[config.mk]
export PLATFORM = ihp-sg13g2
export DESIGN_NAME = ctrl_seq
export DESIGN_NICKNAME = d
export VERILOG_FILES = /design/src/rtl/ctrl_seq.sv
export SDC_FILE = /design/constraint.sdc
export NUM_CORES = 1
export LEC_CHECK = 0
export BUFFER_PORTS_ARGS = -buffer_cell sg13g2_buf_2
export CAP_MARGIN = 5
export CORE_MARGIN = 22
export CORE_UTILIZATION = 41
export CTS_CLUSTER_SIZE = 7
export DETAILED_ROUTE_END_ITERATION = 16
export GPL_TIMING_DRIVEN = 0
export PLACE_DENSITY = 0.78
export SETUP_SLACK_MARGIN = 0.15
export SLEW_MARGIN = 20
export SYNTH_ARGS = -nofsm -noshare
export SYNTH_HDL_FRONTEND = slang
export SYNTH_SLANG_ARGS = --single-unit
[constraint.sdc]
create_clock -name Clk -period 0.9 [get_ports Clk]
set_input_delay 0.18 -clock Clk [delete_from_list [all_inputs] [get_ports Clk]]
set_output_delay 0.18 -clock Clk [all_outputs]
set_load 0.005 [all_outputs]
[src/rtl/ctrl_seq.sv]
// Multi-cycle FETCH/EXEC/MEM sequencer for the accumulator processor.
// Optional perf counters are built only when CTRL_PERF_CNT_EN is defined.
module ctrl_seq #(
  parameter int unsigned IW  = 9,
  parameter int unsigned OPW = 4,
  parameter int unsigned RAW = 4,
  parameter int unsigned CW  = 16
) (
  input  logic          Clk,
  input  logic          Reset,
  input  logic          start,
  input  logic [IW-1:0] Instruction,
  input  logic          instr_valid,
  input  logic          mem_ready,
  input  logic          br_cond,
  output logic          fetch_req,
  output logic          pc_en,
  output logic          jump_en,
  output logic          reg_exe,
  output logic          imm_exe,
  output logic          reg_to_acc,
  output logic          acc_to_reg,
  output logic          assign_val,
  output logic          sc_en,
  output logic          sc_clr,
  output logic          mem_rd,
  output logic          mem_wr,
  output logic          reg_wr_en,
  output logic [RAW-1:0] reg_wr_addr,
  output logic          busy,
  output logic          done,
  output logic [CW-1:0] cyc_cnt,
  output logic [CW-1:0] ret_cnt
);

  localparam logic [2:0] StIdle  = 3'd0;
  localparam logic [2:0] StFetch = 3'd1;
  localparam logic [2:0] StExec  = 3'd2;
  localparam logic [2:0] StMem   = 3'd3;
  localparam logic [2:0] StHalt  = 3'd4;

  localparam logic [OPW-1:0] OpLw     = OPW'(0);
  localparam logic [OPW-1:0] OpSw     = OPW'(1);
  localparam logic [OPW-1:0] OpAssign = OPW'(2);
  localparam logic [OPW-1:0] OpClrsc  = OPW'(3);
  localparam logic [OPW-1:0] OpMov    = OPW'(4);
  localparam logic [OPW-1:0] OpJmp    = OPW'(5);
  localparam logic [OPW-1:0] OpAdd    = OPW'(6);
  localparam logic [OPW-1:0] OpSub    = OPW'(7);
  localparam logic [OPW-1:0] OpAnd    = OPW'(8);
  localparam logic [OPW-1:0] OpOr     = OPW'(9);
  localparam logic [OPW-1:0] OpSl     = OPW'(10);
  localparam logic [OPW-1:0] OpSr     = OPW'(11);
  localparam logic [OPW-1:0] OpBeq    = OPW'(12);
  localparam logic [OPW-1:0] OpBne    = OPW'(13);
  localparam logic [OPW-1:0] OpBge    = OPW'(14);
  localparam logic [OPW-1:0] OpHalt   = OPW'(15);

  logic [2:0]     state_q, state_d;
  logic [IW-1:0]  ir_q, ir_d;
  logic [OPW-1:0] opcode;
  logic           mode;
  logic [RAW-1:0] rfield;
  logic           is_alu, is_br, is_shift_arith;

  assign opcode = ir_q[IW-1 -: OPW];
  assign mode   = ir_q[IW-OPW-1];
  assign rfield = ir_q[RAW-1:0];

  assign is_br  = (opcode == OpBeq) || (opcode == OpBne) || (opcode == OpBge);
  assign is_alu = is_br || (opcode == OpAdd) || (opcode == OpSub) ||
                  (opcode == OpAnd) || (opcode == OpOr);
  assign is_shift_arith = (opcode == OpAdd) || (opcode == OpSub) ||
                          (opcode == OpSl)  || (opcode == OpSr);

  always_comb begin
    state_d     = state_q;
    ir_d        = ir_q;
    fetch_req   = 1'b0;
    pc_en       = 1'b0;
    jump_en     = 1'b0;
    reg_exe     = 1'b0;
    imm_exe     = 1'b0;
    reg_to_acc  = 1'b0;
    acc_to_reg  = 1'b0;
    assign_val  = 1'b0;
    sc_en       = 1'b0;
    sc_clr      = 1'b0;
    mem_rd      = 1'b0;
    mem_wr      = 1'b0;
    reg_wr_en   = 1'b0;
    reg_wr_addr = '1;
    busy        = 1'b0;
    done        = 1'b0;

    unique case (state_q)
      StIdle: begin
        if (start) state_d = StFetch;
      end

      StFetch: begin
        busy      = 1'b1;
        fetch_req = 1'b1;
        if (instr_valid) begin
          ir_d    = Instruction;
          state_d = StExec;
        end
      end

      StExec: begin
        busy       = 1'b1;
        reg_exe    = is_alu && !mode;
        imm_exe    = is_alu && mode;
        reg_to_acc = (opcode == OpMov) && !mode;
        acc_to_reg = (opcode == OpMov) && mode;
        assign_val = (opcode == OpAssign);
        sc_clr     = (opcode == OpClrsc);
        sc_en      = is_shift_arith;
        reg_wr_en  = !(is_br || (opcode == OpClrsc) || (opcode == OpSw) ||
                       (opcode == OpJmp) || (opcode == OpHalt) || (opcode == OpLw));
        if ((opcode == OpSl) || (opcode == OpSr) || (opcode == OpLw)) reg_wr_addr = rfield;

        if (opcode == OpJmp) begin
          jump_en = 1'b1;
        end else if (is_br) begin
          jump_en = br_cond;
          pc_en   = !br_cond;
        end else if ((opcode != OpLw) && (opcode != OpSw) && (opcode != OpHalt)) begin
          pc_en = 1'b1;
        end

        if ((opcode == OpLw) || (opcode == OpSw)) state_d = StMem;
        else if (opcode == OpHalt)                state_d = StHalt;
        else                                      state_d = StFetch;
      end

      StMem: begin
        busy = 1'b1;
        // Only LW/SW reach MEM, so anything other than LW is a store.
        if (opcode == OpLw) begin
          mem_rd      = 1'b1;
          reg_wr_addr = rfield;
        end else begin
          mem_wr = 1'b1;
        end
        if (mem_ready) begin
          pc_en     = 1'b1;
          reg_wr_en = (opcode == OpLw);
          state_d   = StFetch;
        end
      end

      StHalt: begin
        done = 1'b1;
        if (start) state_d = StFetch;
      end

      default: state_d = StIdle;
    endcase
  end

  always_ff @(posedge Clk or posedge Reset) begin
    if (Reset) begin
      state_q <= StIdle;
      ir_q    <= '0;
    end else begin
      state_q <= state_d;
      ir_q    <= ir_d;
    end
  end

`ifdef CTRL_PERF_CNT_EN
  logic [CW-1:0] cyc_q, cyc_d;
  logic [CW-1:0] ret_q, ret_d;
  logic          halt_entry;

  assign halt_entry = (state_q == StExec) && (opcode == OpHalt);

  always_comb begin
    cyc_d = busy ? cyc_q + CW'(1) : cyc_q;
    ret_d = (pc_en || jump_en || halt_entry) ? ret_q + CW'(1) : ret_q;
  end

  always_ff @(posedge Clk or posedge Reset) begin
    if (Reset) begin
      cyc_q <= '0;
      ret_q <= '0;
    end else begin
      cyc_q <= cyc_d;
      ret_q <= ret_d;
    end
  end

  assign cyc_cnt = cyc_q;
  assign ret_cnt = ret_q;
`else
  assign cyc_cnt = '0;
  assign ret_cnt = '0;
`endif

endmodule

==> metrics.txt, run 1 <==
hold_ws about 0.16 ns; count leader, synth buf_1; Synth area leader dfrbpq_1; Slew @ Worst Pin between 0.2 and 0.25 ns; die footprint ~12,000 um2; Worst Hold Launch Instruction[8]; Final nets between 200 and 300; FILL cells about 180; first-pass GRT wire length about 7700 um; Worst setup SP type flop; drt first-iter violations 83; failing checks negative setup slack; largest family of logic cells by synthesized area simple AND/OR/NAND/NOR gates; worst slack, placed -0.330 ns; simple-gate share of the synthesized area 27.4%; n_taps 0; RSZ-0062 raised after global routing yes; Horiz. Die Dim 109 um; Synth Flop Type dfrbpq_1; Via Count 1,147; maximum vdd drop approximately 0.0065 V; Critical-path top delay cell dfrbpq_1; post-synthesis sequential area ratio 33.5%; Worst Setup End Kind primary output; Ports 66; mean post-synth cell area ~13 um2; CTS Root Cell buf_2; GRT Util Overall under 10%; final setup vio count 30; Worst Clk Skew around 0.00070 ns; Crit path top cell by count buf_2; core area roughly 4200 um2; Seq cells post-synth 12; port bufs 33; Critical Path AT 1.00 ns; synthesized instance count between 100 and 150; Final Critical Period 1.18 ns; max-fanout violation count 0; Compound-Gate Fraction of Synth Area 8.37%; Area Overhead vs Synth 70.7%; Placed Instances 202; WS Path Type flop to primary output; crit path from ir_q[5]$_DFFE_PP0P_; Setup TNS -5.46 ns; H-tree levels 1; antenna violations before repair 0; Critical R2R Capture state_q[1]$_DFFE_PP0P_; worst r2r path cells 7; vias per cell about 4.6; Setup WS post-layout -0.284 ns; Worst Hold Class input pin to flop; DP HPWL between 3000 and 4000 um; crit-path leading delay family buffers and inverters; DR WL/cell ~23 um; P_leak 104 nW; Reg clk slew, reported paths around 0.070 ns; final hold violation count 0; top cells by count, synth buf_1, o21ai_1, dfrbpq_1, nand2_1, inv_1; Worst Path Required ~0.7 ns; die height 109 um; Cell Count, Final, Fillers Out roughly 250; FMAX 0.845 GHz; antenna cell count 0; Crit path largest cell delay 0.19 ns; top cells by area, synth dfrbpq_1, buf_1, o21ai_1; Routed Antenna Nets 0; final wirelength 5630 um; drt pass-1 iters 4; Clock Latency Late Sink between 0.15 and 0.2 ns; GPL Wtd Cong between 0.5 and 0.6; Max Slew Vio Count 0; DRC errors left 0; largest net degree at the start of global routing 9; Distinct cells, synth 31; xor-xnor portion of the synthesized cell area less than 1%; RR Startpoint state_q[1]$_DFFE_PP0P_; clock sink count 12; CP max FO 7; Slew headroom ~91%; outcome finished with violations; vias in the first global route 1,111; top cell type's share of synthesized area between 30% and 40%; yosys warns 1; worst path cell trace buf_2 -> buf_8 -> nor4_2 -> buf_2 -> and3_1 -> buf_2; hold path endpoint ir_q[8]$_DFFE_PP0P_; Reg2Reg Setup Slack -0.19 ns; FP Rows 17; TritonCTS buffer count 3; Initial Util 41.8%; mux cell area share after synthesis about 7.3%; CTS tree built; Clock Path Buffers 2; final cycle utilization of the critical path 132%; Hold Path Depth 3; Power Dens Cells between 1000 and 1500 nW/um2; WP buf/inv 4; MaxCap Viol Count 0; total global routing overflow 0; share of layout cells above drive strength 1 about two fifths; cell area after synthesis 1750 um2
-- state kept, by name, indices dropped and copies added, names as in the netlist --
name and cells:
ir_q 9, state_q 3
-- cell families (layout without fill, tap and decap cells) --
family,after synthesis,count (layout)
AND/OR/NAND/NOR,48,48
buffers and inverters,46,131
AO/OA/AOI/OAI,16,16
flip-flops,12,12
multiplexers,7,7
other,1,32
XOR/XNOR,1,1
-- power by group --
group	switching [W]	total (W)	internal, W
Sequential	0.0000896	0.00116	0.00107
Clock	0.000117	0.000197	0.0000793
Combinational	0.00100	0.00229	0.00129
Total	0.00121	0.00365	0.00244
-- worst max-delay path by stage --
| stage | slack, ns | cells past startpoint | to |
|---|---|---|---|
| 2_1_floorplan | 0.01 | 5 | assign_val |
| 3_3_place_gp | -0.15 | 5 | reg_wr_en |
| 3_5_place_dp | -0.33 | 6 | reg_wr_en |
| 4_1_cts | -0.26 | 6 | mem_rd |
| 5_1_grt | -0.37 | 5 | reg_wr_addr[1] |
| 6_report | -0.28 | 6 | mem_rd |
-- cell type report --
cell class,count,area [um2],share of cell area [%]
multi-input cells,72,849,28.3
plain buffers,38,345,11.5
repair buffers,81,889,29.7
flip-flops and latches,12,599,20.0
tie cells,32,232,7.75
inverters,8,47.2,1.57
clock buffers,4,34.5,1.15
-- per-layer routing --
layer | routed length [um] | global-route usage (%) | vias to the layer above
Metal5 | 0 | 0 | -
Metal4 | 184 | 0 | 0
Metal3 | 2390 | 9.04 | 41
Metal2 | 3050 | 15.9 | 494
Metal1 | - | - | 612
-- cell usage in the layout, fill, tap and decap left out --
| cell | synthesis | final |
|---|---|---|
| nand2_2 | 1 | 6 |
| nand2b_2 | 1 | 1 |
| nor2b_2 | 2 | 2 |
| nand3b_1 | 1 | 1 |
| nor4_2 | 1 | 3 |
| a22oi_1 | 1 | 1 |
| or2_1 | 4 | 4 |
| buf_1 | 32 | 59 |
| o21ai_1 | 13 | 13 |
| buf_4 | 0 | 1 |
| mux2_2 | 1 | 1 |
| xnor2_1 | 1 | 1 |
| nand2b_1 | 1 | 1 |
| a21oi_2 | 0 | 2 |
| nor2_2 | 0 | 3 |
| nand3_1 | 5 | 5 |
| nor3_2 | 1 | 3 |
| buf_2 | 2 | 50 |
| buf_8 | 4 | 10 |
| mux2_1 | 6 | 6 |
| and3_1 | 4 | 4 |
| dfrbpq_2 | 0 | 6 |
| nand4_1 | 1 | 1 |
| buf_16 | 0 | 3 |
| inv_2 | 0 | 2 |
| nor2_1 | 7 | 4 |
| and2_1 | 2 | 1 |
| nand2_1 | 9 | 4 |
| and4_1 | 2 | 2 |
| inv_1 | 8 | 6 |
| or4_1 | 1 | 1 |
| and2_2 | 0 | 1 |
| dfrbpq_1 | 12 | 6 |
| tielo | 1 | 32 |
| nor2b_1 | 1 | 1 |
-- timing repair --
item | CTS | global route
pin swaps | 14 | 10
hold endpoints to repair | 0 | 0
hold buffers | 0 | 0
gates cloned | 0 | 0
setup buffers | 30 | 11
endpoints found under the setup margin | 31 | 31
resized for setup | 40 | 13
-- per-stage QoR --
step	total power, W	util, %	instance area, um2
floorplan	0.00209	-	2010
global placement	0.00240	55.0	2310
detailed placement	0.00246	56.2	2360
CTS	0.00337	68.6	2880
global route	0.00385	71.4	3000
finish	0.00365	71.4	3000
-- worst reg2reg max path: cells and delay by family, from the launching register on --
kind                   cells  stage delay (ns)
flip-flops                 1             0.20
AND/OR/NAND/NOR            3             0.40
AO/OA/AOI/OAI              1             0.05
buffers and inverters      3             0.32
(Power assumes the default switching activity.)
==> inputs of run 2 (changes only) <==
--- a/config.mk
+++ b/config.mk
@@ -7,8 +7,10 @@
 export LEC_CHECK = 0
 export BUFFER_PORTS_ARGS = -buffer_cell sg13g2_buf_2
 export CAP_MARGIN = 5
+export CELL_PAD_IN_SITES_DETAIL_PLACEMENT = 1
+export CELL_PAD_IN_SITES_GLOBAL_PLACEMENT = 1
 export CORE_MARGIN = 22
-export CORE_UTILIZATION = 41
+export CORE_UTILIZATION = 29
 export CTS_CLUSTER_SIZE = 7
 export DETAILED_ROUTE_END_ITERATION = 16
 export GPL_TIMING_DRIVEN = 0
==> run 2 against run 1 <==
The run still ends with negative setup slack unresolved. Critical path depth is the same. Combinational power down 3%. Register-to-register slack better by 0.05 ns. Final area is 0.91% lower. Via count fell by 2.4%. Core utilization fell by 21 points. Die area increased by 24%. Sequential share of layout area rose by 0.18 points. Global-route usage decreased by 0.81 points. Clock power grew 28%. Critical endpoint unchanged. Largest cell class unchanged. Largest power group unchanged.
==> metrics.txt, run 2 (synthesis gave the netlist of run 1 again) <==
Final Critical Period ~1.2 ns; Power Dens Cells 1230 nW/um2; Horiz. Die Dim 122 um; Metal3 usage about 7.6%; RSZ-0062 raised after global routing yes; DP HPWL around 4300 um; Metal2 usage roughly 14%; Worst Clk Skew just over 0.009 ns; failing checks negative setup slack; Slew headroom around 90%; max-fanout violation count 0; maximum vdd drop 0.00486 V; core area 5840 um2; Worst Setup End Kind primary output; Setup TNS -4.88 ns; Worst Path Required 0.72 ns; most frequent cells in the layout buf_1, buf_2, tielo, o21ai_1, buf_8; die height approximately 120 um; FILL cells 442; H-tree levels 1; final cycle utilization of the critical path 131%; Largest register FFs 9; antenna violations before repair 0; Finished Core Util about half; vias per cell roughly 4.6; RR Startpoint state_q[2]$_DFFE_PP0P_; Critical R2R Capture ir_q[6]$_DFFE_PP0P_; antenna cell count 0; drt pass-1 iters 4; Routed Antenna Nets 0; n_taps 0; DR WL/cell approximately 25 um; TritonCTS buffer count 3; largest net degree at the start of global routing 9; worst r2r path cells 7; final hold violation count 0; first-pass GRT wire length 8010 um; DP Area 2360 um2; DRC errors left 0; outcome finished with violations; Largest Register ir_q; WS Path Type flop to primary output; die footprint 14,800 um2; Clock Latency Late Sink 0.18 ns; Initial Util around 30%; CP max FO 7; P_leak approximately 180 nW; hold path endpoint ir_q[5]$_DFFE_PP0P_; Ports 66; Clock Path Buffers 2; port bufs 33; FP Rows 20; Final nets ~260; Worst Hold Launch Instruction[5]; hold_buf cts 0; vias in the first global route between 1,000 and 1,500; total global routing overflow 0; final wirelength between 5000 and 6000 um; CTS tree built; CTS Root Cell buf_4; Hold Path Depth 3; drt first-iter violations 42; Critical Path AT 1.00 ns; Worst Hold Class input pin to flop; Critical-path top delay cell dfrbpq_1; Via Count 1,120; GRT Util Overall under 10%; Worst setup SP type flop; clock sink count 12; MaxCap Viol Count 0; Area Overhead vs Synth 69.2%; Regs by FF count ir_q (9), state_q (3); most common cell after layout, fill and taps aside buf_1; Slew @ Worst Pin about 0.2 ns; final setup vio count 30; Crit path largest cell delay roughly 0.18 ns; routing usage on Metal4 0%; GPL Wtd Cong around 0.54; Reg clk slew, reported paths 0.05 ns; Finished Cell Area ~3000 um2; Top Usage Layer GRT Metal2; share of layout cells above drive strength 1 between 30% and 40%; Setup WS post-layout -0.282 ns; worst path cell trace buf_2 -> buf_8 -> nor4_2 -> buf_1 -> and3_1 -> buf_2; FMAX about 0.85 GHz; Crit path top cell by count buf_2; Reg2Reg Setup Slack -0.14 ns; PnR Total Power between 0.003 and 0.004 W; Max Slew Vio Count 0
-- run 2: cell count changes in the layout (fill, tap and decap cells not counted), moves of 2 or more --
cell,delta
nor2_1,-2
nor2_2,+2
buf_4,+2
buf_2,-5
buf_1,-4
-- run 2: through the flow --
step | instances | setup WS (ns) | hold WS (ns)
after detailed placement | 202 | -0.353 | 0.309
after global routing | 241 | -0.337 | 0.165
after floorplan | 162 | 0.0134 | 0.273
after CTS | 232 | -0.272 | 0.155
after global placement | 195 | -0.185 | 0.307
final | 241 | -0.282 | 0.155
-- run 2: power by group --
| part | switching, W | internal, W |
|---|---|---|
| sequential | 0.0000994 | 0.00108 |
| clock | 0.000118 | 0.000135 |
| combinational | 0.000995 | 0.00124 |
| total | 0.00121 | 0.00245 |
-- run 2: cell type report --
type	count	area, um2	share of cell area (%)
tie	32	232	7.82
sequential	12	599	20.2
clock buffer	4	50.8	1.71
multi-input combinational	72	842	28.4
inverter	8	49.0	1.65
buffer	38	345	11.6
timing repair buffer	75	851	28.7
-- run 2: worst max path at each step --
stage	start	to	slack [ns]	cells past startpoint
6_report	ir_q[5]$_DFFE_PP0P_	mem_rd	-0.28	6
3_3_place_gp	ir_q[8]$_DFFE_PP0P_	reg_wr_en	-0.18	5
5_1_grt	ir_q[5]$_DFFE_PP0P_	mem_rd	-0.34	6
4_1_cts	ir_q[8]$_DFFE_PP0P_	reg_wr_addr[3]	-0.27	6
2_1_floorplan	state_q[1]$_DFFE_PP0P_	assign_val	0.01	5
3_5_place_dp	ir_q[8]$_DFFE_PP0P_	reg_wr_en	-0.35	6
-- run 2: critical path: cells and delay by family, from the launching register on --
family	cells	cell delay [ns]
DFF	1	0.18
and+or+nand+nor	2	0.29
buffers and inverters	4	0.36
-- run 2: per-layer routing --
layer   share of wire (%)  routed length (um)
Metal2                 59                3510
Metal5                  0                   0
Metal3                 40                2350
Metal4               0.93                  55
-- run 2: timing repair --
action,in CTS,in global routing
setup buffers,26,9
resized for setup,38,11
endpoints found under the setup margin,31,31
pin swaps,16,15
==> inputs of run 3 (changes only) <==
--- a/config.mk
+++ b/config.mk
@@ -9,12 +9,12 @@
 export CAP_MARGIN = 5
 export CELL_PAD_IN_SITES_DETAIL_PLACEMENT = 1
 export CELL_PAD_IN_SITES_GLOBAL_PLACEMENT = 1
-export CORE_MARGIN = 22
+export CORE_MARGIN = 24
 export CORE_UTILIZATION = 29
 export CTS_CLUSTER_SIZE = 7
 export DETAILED_ROUTE_END_ITERATION = 16
 export GPL_TIMING_DRIVEN = 0
-export PLACE_DENSITY = 0.78
+export PLACE_DENSITY = 0.88
 export SETUP_SLACK_MARGIN = 0.15
 export SLEW_MARGIN = 20
 export SYNTH_ARGS = -nofsm -noshare
==> run 3 against run 2 <==
The flow still finishes with violations (negative setup slack). Clock-buffer cell count stayed put. Cell count is 0.41% higher. Fmax is 3.9% lower. Global-route usage hardly changed. Core utilization is 4.4 points higher. Clock skew is 0.0032 ns lower. Worst hold slack better by 0.012 ns. Via count is 3.0% higher. Total power is 6.8% higher. Clock power is 2% higher. Final area is 3.9% higher. Largest cell class unchanged. Highest routed layer unchanged.
==> metrics.txt, run 3 (synthesis gave the netlist of run 1 again) <==
outcome finished with violations; failing checks negative setup slack; Critical R2R Capture state_q[2]$_DFFE_PP0P_; Initial Util 31.4%; switching power approximately 0.0013 W; DR WL/cell about 28 um; GPL Wtd Cong about 0.55; total global routing overflow 0; Largest register FFs 9; clock share of power between 6 and 7%; Critical Path AT 1.05 ns; core area 5580 um2; FMAX ~0.81 GHz; MaxCap Viol Count 0; vias in the first global route 1,243; Crit path top cell by count buf_8; first-pass GRT wire length 9050 um; hold_buf cts 0; Slew @ Worst Pin around 0.22 ns; Worst Hold Class input pin to flop; DRC errors left 0; vias per cell roughly 4.8; most common cell after layout, fill and taps aside buf_1; die footprint around 16,000 um2; Area Overhead vs Synth 75.8%; Final nets around 260; worst slack, placed -0.334 ns; drt pass-1 iters 4; Finished Core Util 55.2%; Critical-path top delay cell dfrbpq_2; most frequent cells in the layout buf_1, buf_2, tielo, buf_8, o21ai_1; CTS Root Cell buf_4; combinational power share between 60% and 70%; crit path from state_q[1]$_DFFE_PP0P_; CP max FO 6; Worst Clk Skew roughly 0.006 ns; Ports 66; port bufs 33; largest net degree at the start of global routing 9; Clock Path Buffers 2; final cycle utilization of the critical path 137%; maximum vdd drop 0.0124 V; Via Count 1,154; Worst setup SP type flop; RSZ-0062 raised after global routing yes; RR Startpoint state_q[1]$_DFFE_PP0P_; routed wl Metal3 2590 um; Sequential Power Share 30.9%; Cell Int Power about 0.0026 W; P_leak roughly 150 nW; final hold violation count 0; clock sink count 12; FILL cells 415; Crit path largest cell delay 0.20 ns; Worst Path Required 0.72 ns; Routed Antenna Nets 0; die height roughly 130 um; TritonCTS buffer count 3; antenna violations before repair 0; Clock Latency Late Sink about 0.18 ns; antenna cell count 0; Horiz. Die Dim ~130 um; max-fanout violation count 0; cell count along the critical path 7; WL Metal2 roughly 4000 um; Setup TNS -5.30 ns; FP Rows 19; Worst Setup End Kind primary output; n_taps 0; Regs by FF count ir_q (9), state_q (3); Final Critical Period between 1 and 1.5 ns; worst r2r path cells 7; CTS tree built; Slew headroom between 90% and 100%; GRT Util Overall under 10%; share of layout cells above drive strength 1 between 40% and 50%; Reg2Reg Setup Slack -0.12 ns; Metal4 Wirelength roughly 160 um; final wirelength around 6700 um; crit-path leading delay family simple AND/OR/NAND/NOR gates; Setup WS post-layout -0.330 ns; DP HPWL between 4000 and 5000 um; worst path cell trace nor2b_2 -> and2_1 -> buf_8 -> nand2_2 -> buf_8 -> nor2_2 -> buf_2; WS Path Type flop to primary output; Max Slew Vio Count 0; drt first-iter violations 32; final setup vio count 29; switching portion of total power 33.1%; Reg clk slew, reported paths ~0.05 ns; CP endpoint sc_en; PnR Total Power just under 0.004 W; WP buf/inv 3; Power Dens Cells around 1300 nW/um2; H-tree levels 1; Largest Register ir_q
==> run 3: final cells by class <==
cell class	count	area (um2)	area share, %
buffer	38	359	11.6
clock buffer	4	50.8	1.65
inverter	8	52.6	1.71
multi-input combinational	72	853	27.6
sequential	12	599	19.4
tie	32	232	7.53
timing repair buffer	76	938	30.4
==> run 3: worst reg2reg max path: cells and delay by family, from the launching register on <==
family	cells	stage delay [ns]
simple gates	3	0.35
buf+inv	3	0.25
flops	1	0.20
compound gates	1	0.08
==> run 3: worst min-delay path by stage <==
stage	cells past startpoint	slack (ns)	start	endpoint
after floorplan	2	0.27	Instruction[4]	ir_q[4]$_DFFE_PP0P_
after global placement	1	0.30	state_q[2]$_DFFE_PP0P_	state_q[0]$_DFFE_PP0P_
after detailed placement	1	0.31	state_q[2]$_DFFE_PP0P_	state_q[0]$_DFFE_PP0P_
after CTS	3	0.15	Instruction[4]	ir_q[4]$_DFFE_PP0P_
after global routing	3	0.16	Instruction[5]	ir_q[5]$_DFFE_PP0P_
final	3	0.17	Instruction[5]	ir_q[5]$_DFFE_PP0P_
==> run 3: what timing repair did <==
action / 4_1_cts / 5_1_grt
resized for setup: 47 / 17
endpoints found under the setup margin: 31 / 31
pin swaps: 18 / 9
setup buffers: 30 / 6
==> run 3: per-stage QoR <==
| step | instance area, um2 | hold WS (ns) | std cells |
|---|---|---|---|
| finish | 3080 | 0.167 | 242 |
| CTS | 2930 | 0.153 | 236 |
| global route | 3080 | 0.160 | 242 |
| floorplan | 2010 | 0.273 | 162 |
| detailed placement | 2360 | 0.308 | 202 |
| global placement | 2310 | 0.300 | 195 |
==> run 3: power groups by stage <==
stage	logic, W	clock network [W]	registers [W]
after global placement	0.00122	0	0.00120
after floorplan	0.000917	0	0.00117
after global routing	0.00261	0.000282	0.00123
final	0.00244	0.000257	0.00121
after CTS	0.00206	0.000264	0.00120
after detailed placement	0.00130	0	0.00121
==> run 3: routing by layer <==
| layer | up-vias | GRT usage [%] | part of all wire (%) |
|---|---|---|---|
| Metal2 | 532 | 13.9 | 59 |
| Metal4 | 0 | 0 | 2.4 |
| Metal3 | 18 | 7.82 | 38 |
| Metal1 | 604 | - | - |
| Metal5 | - | 0 | 0 |
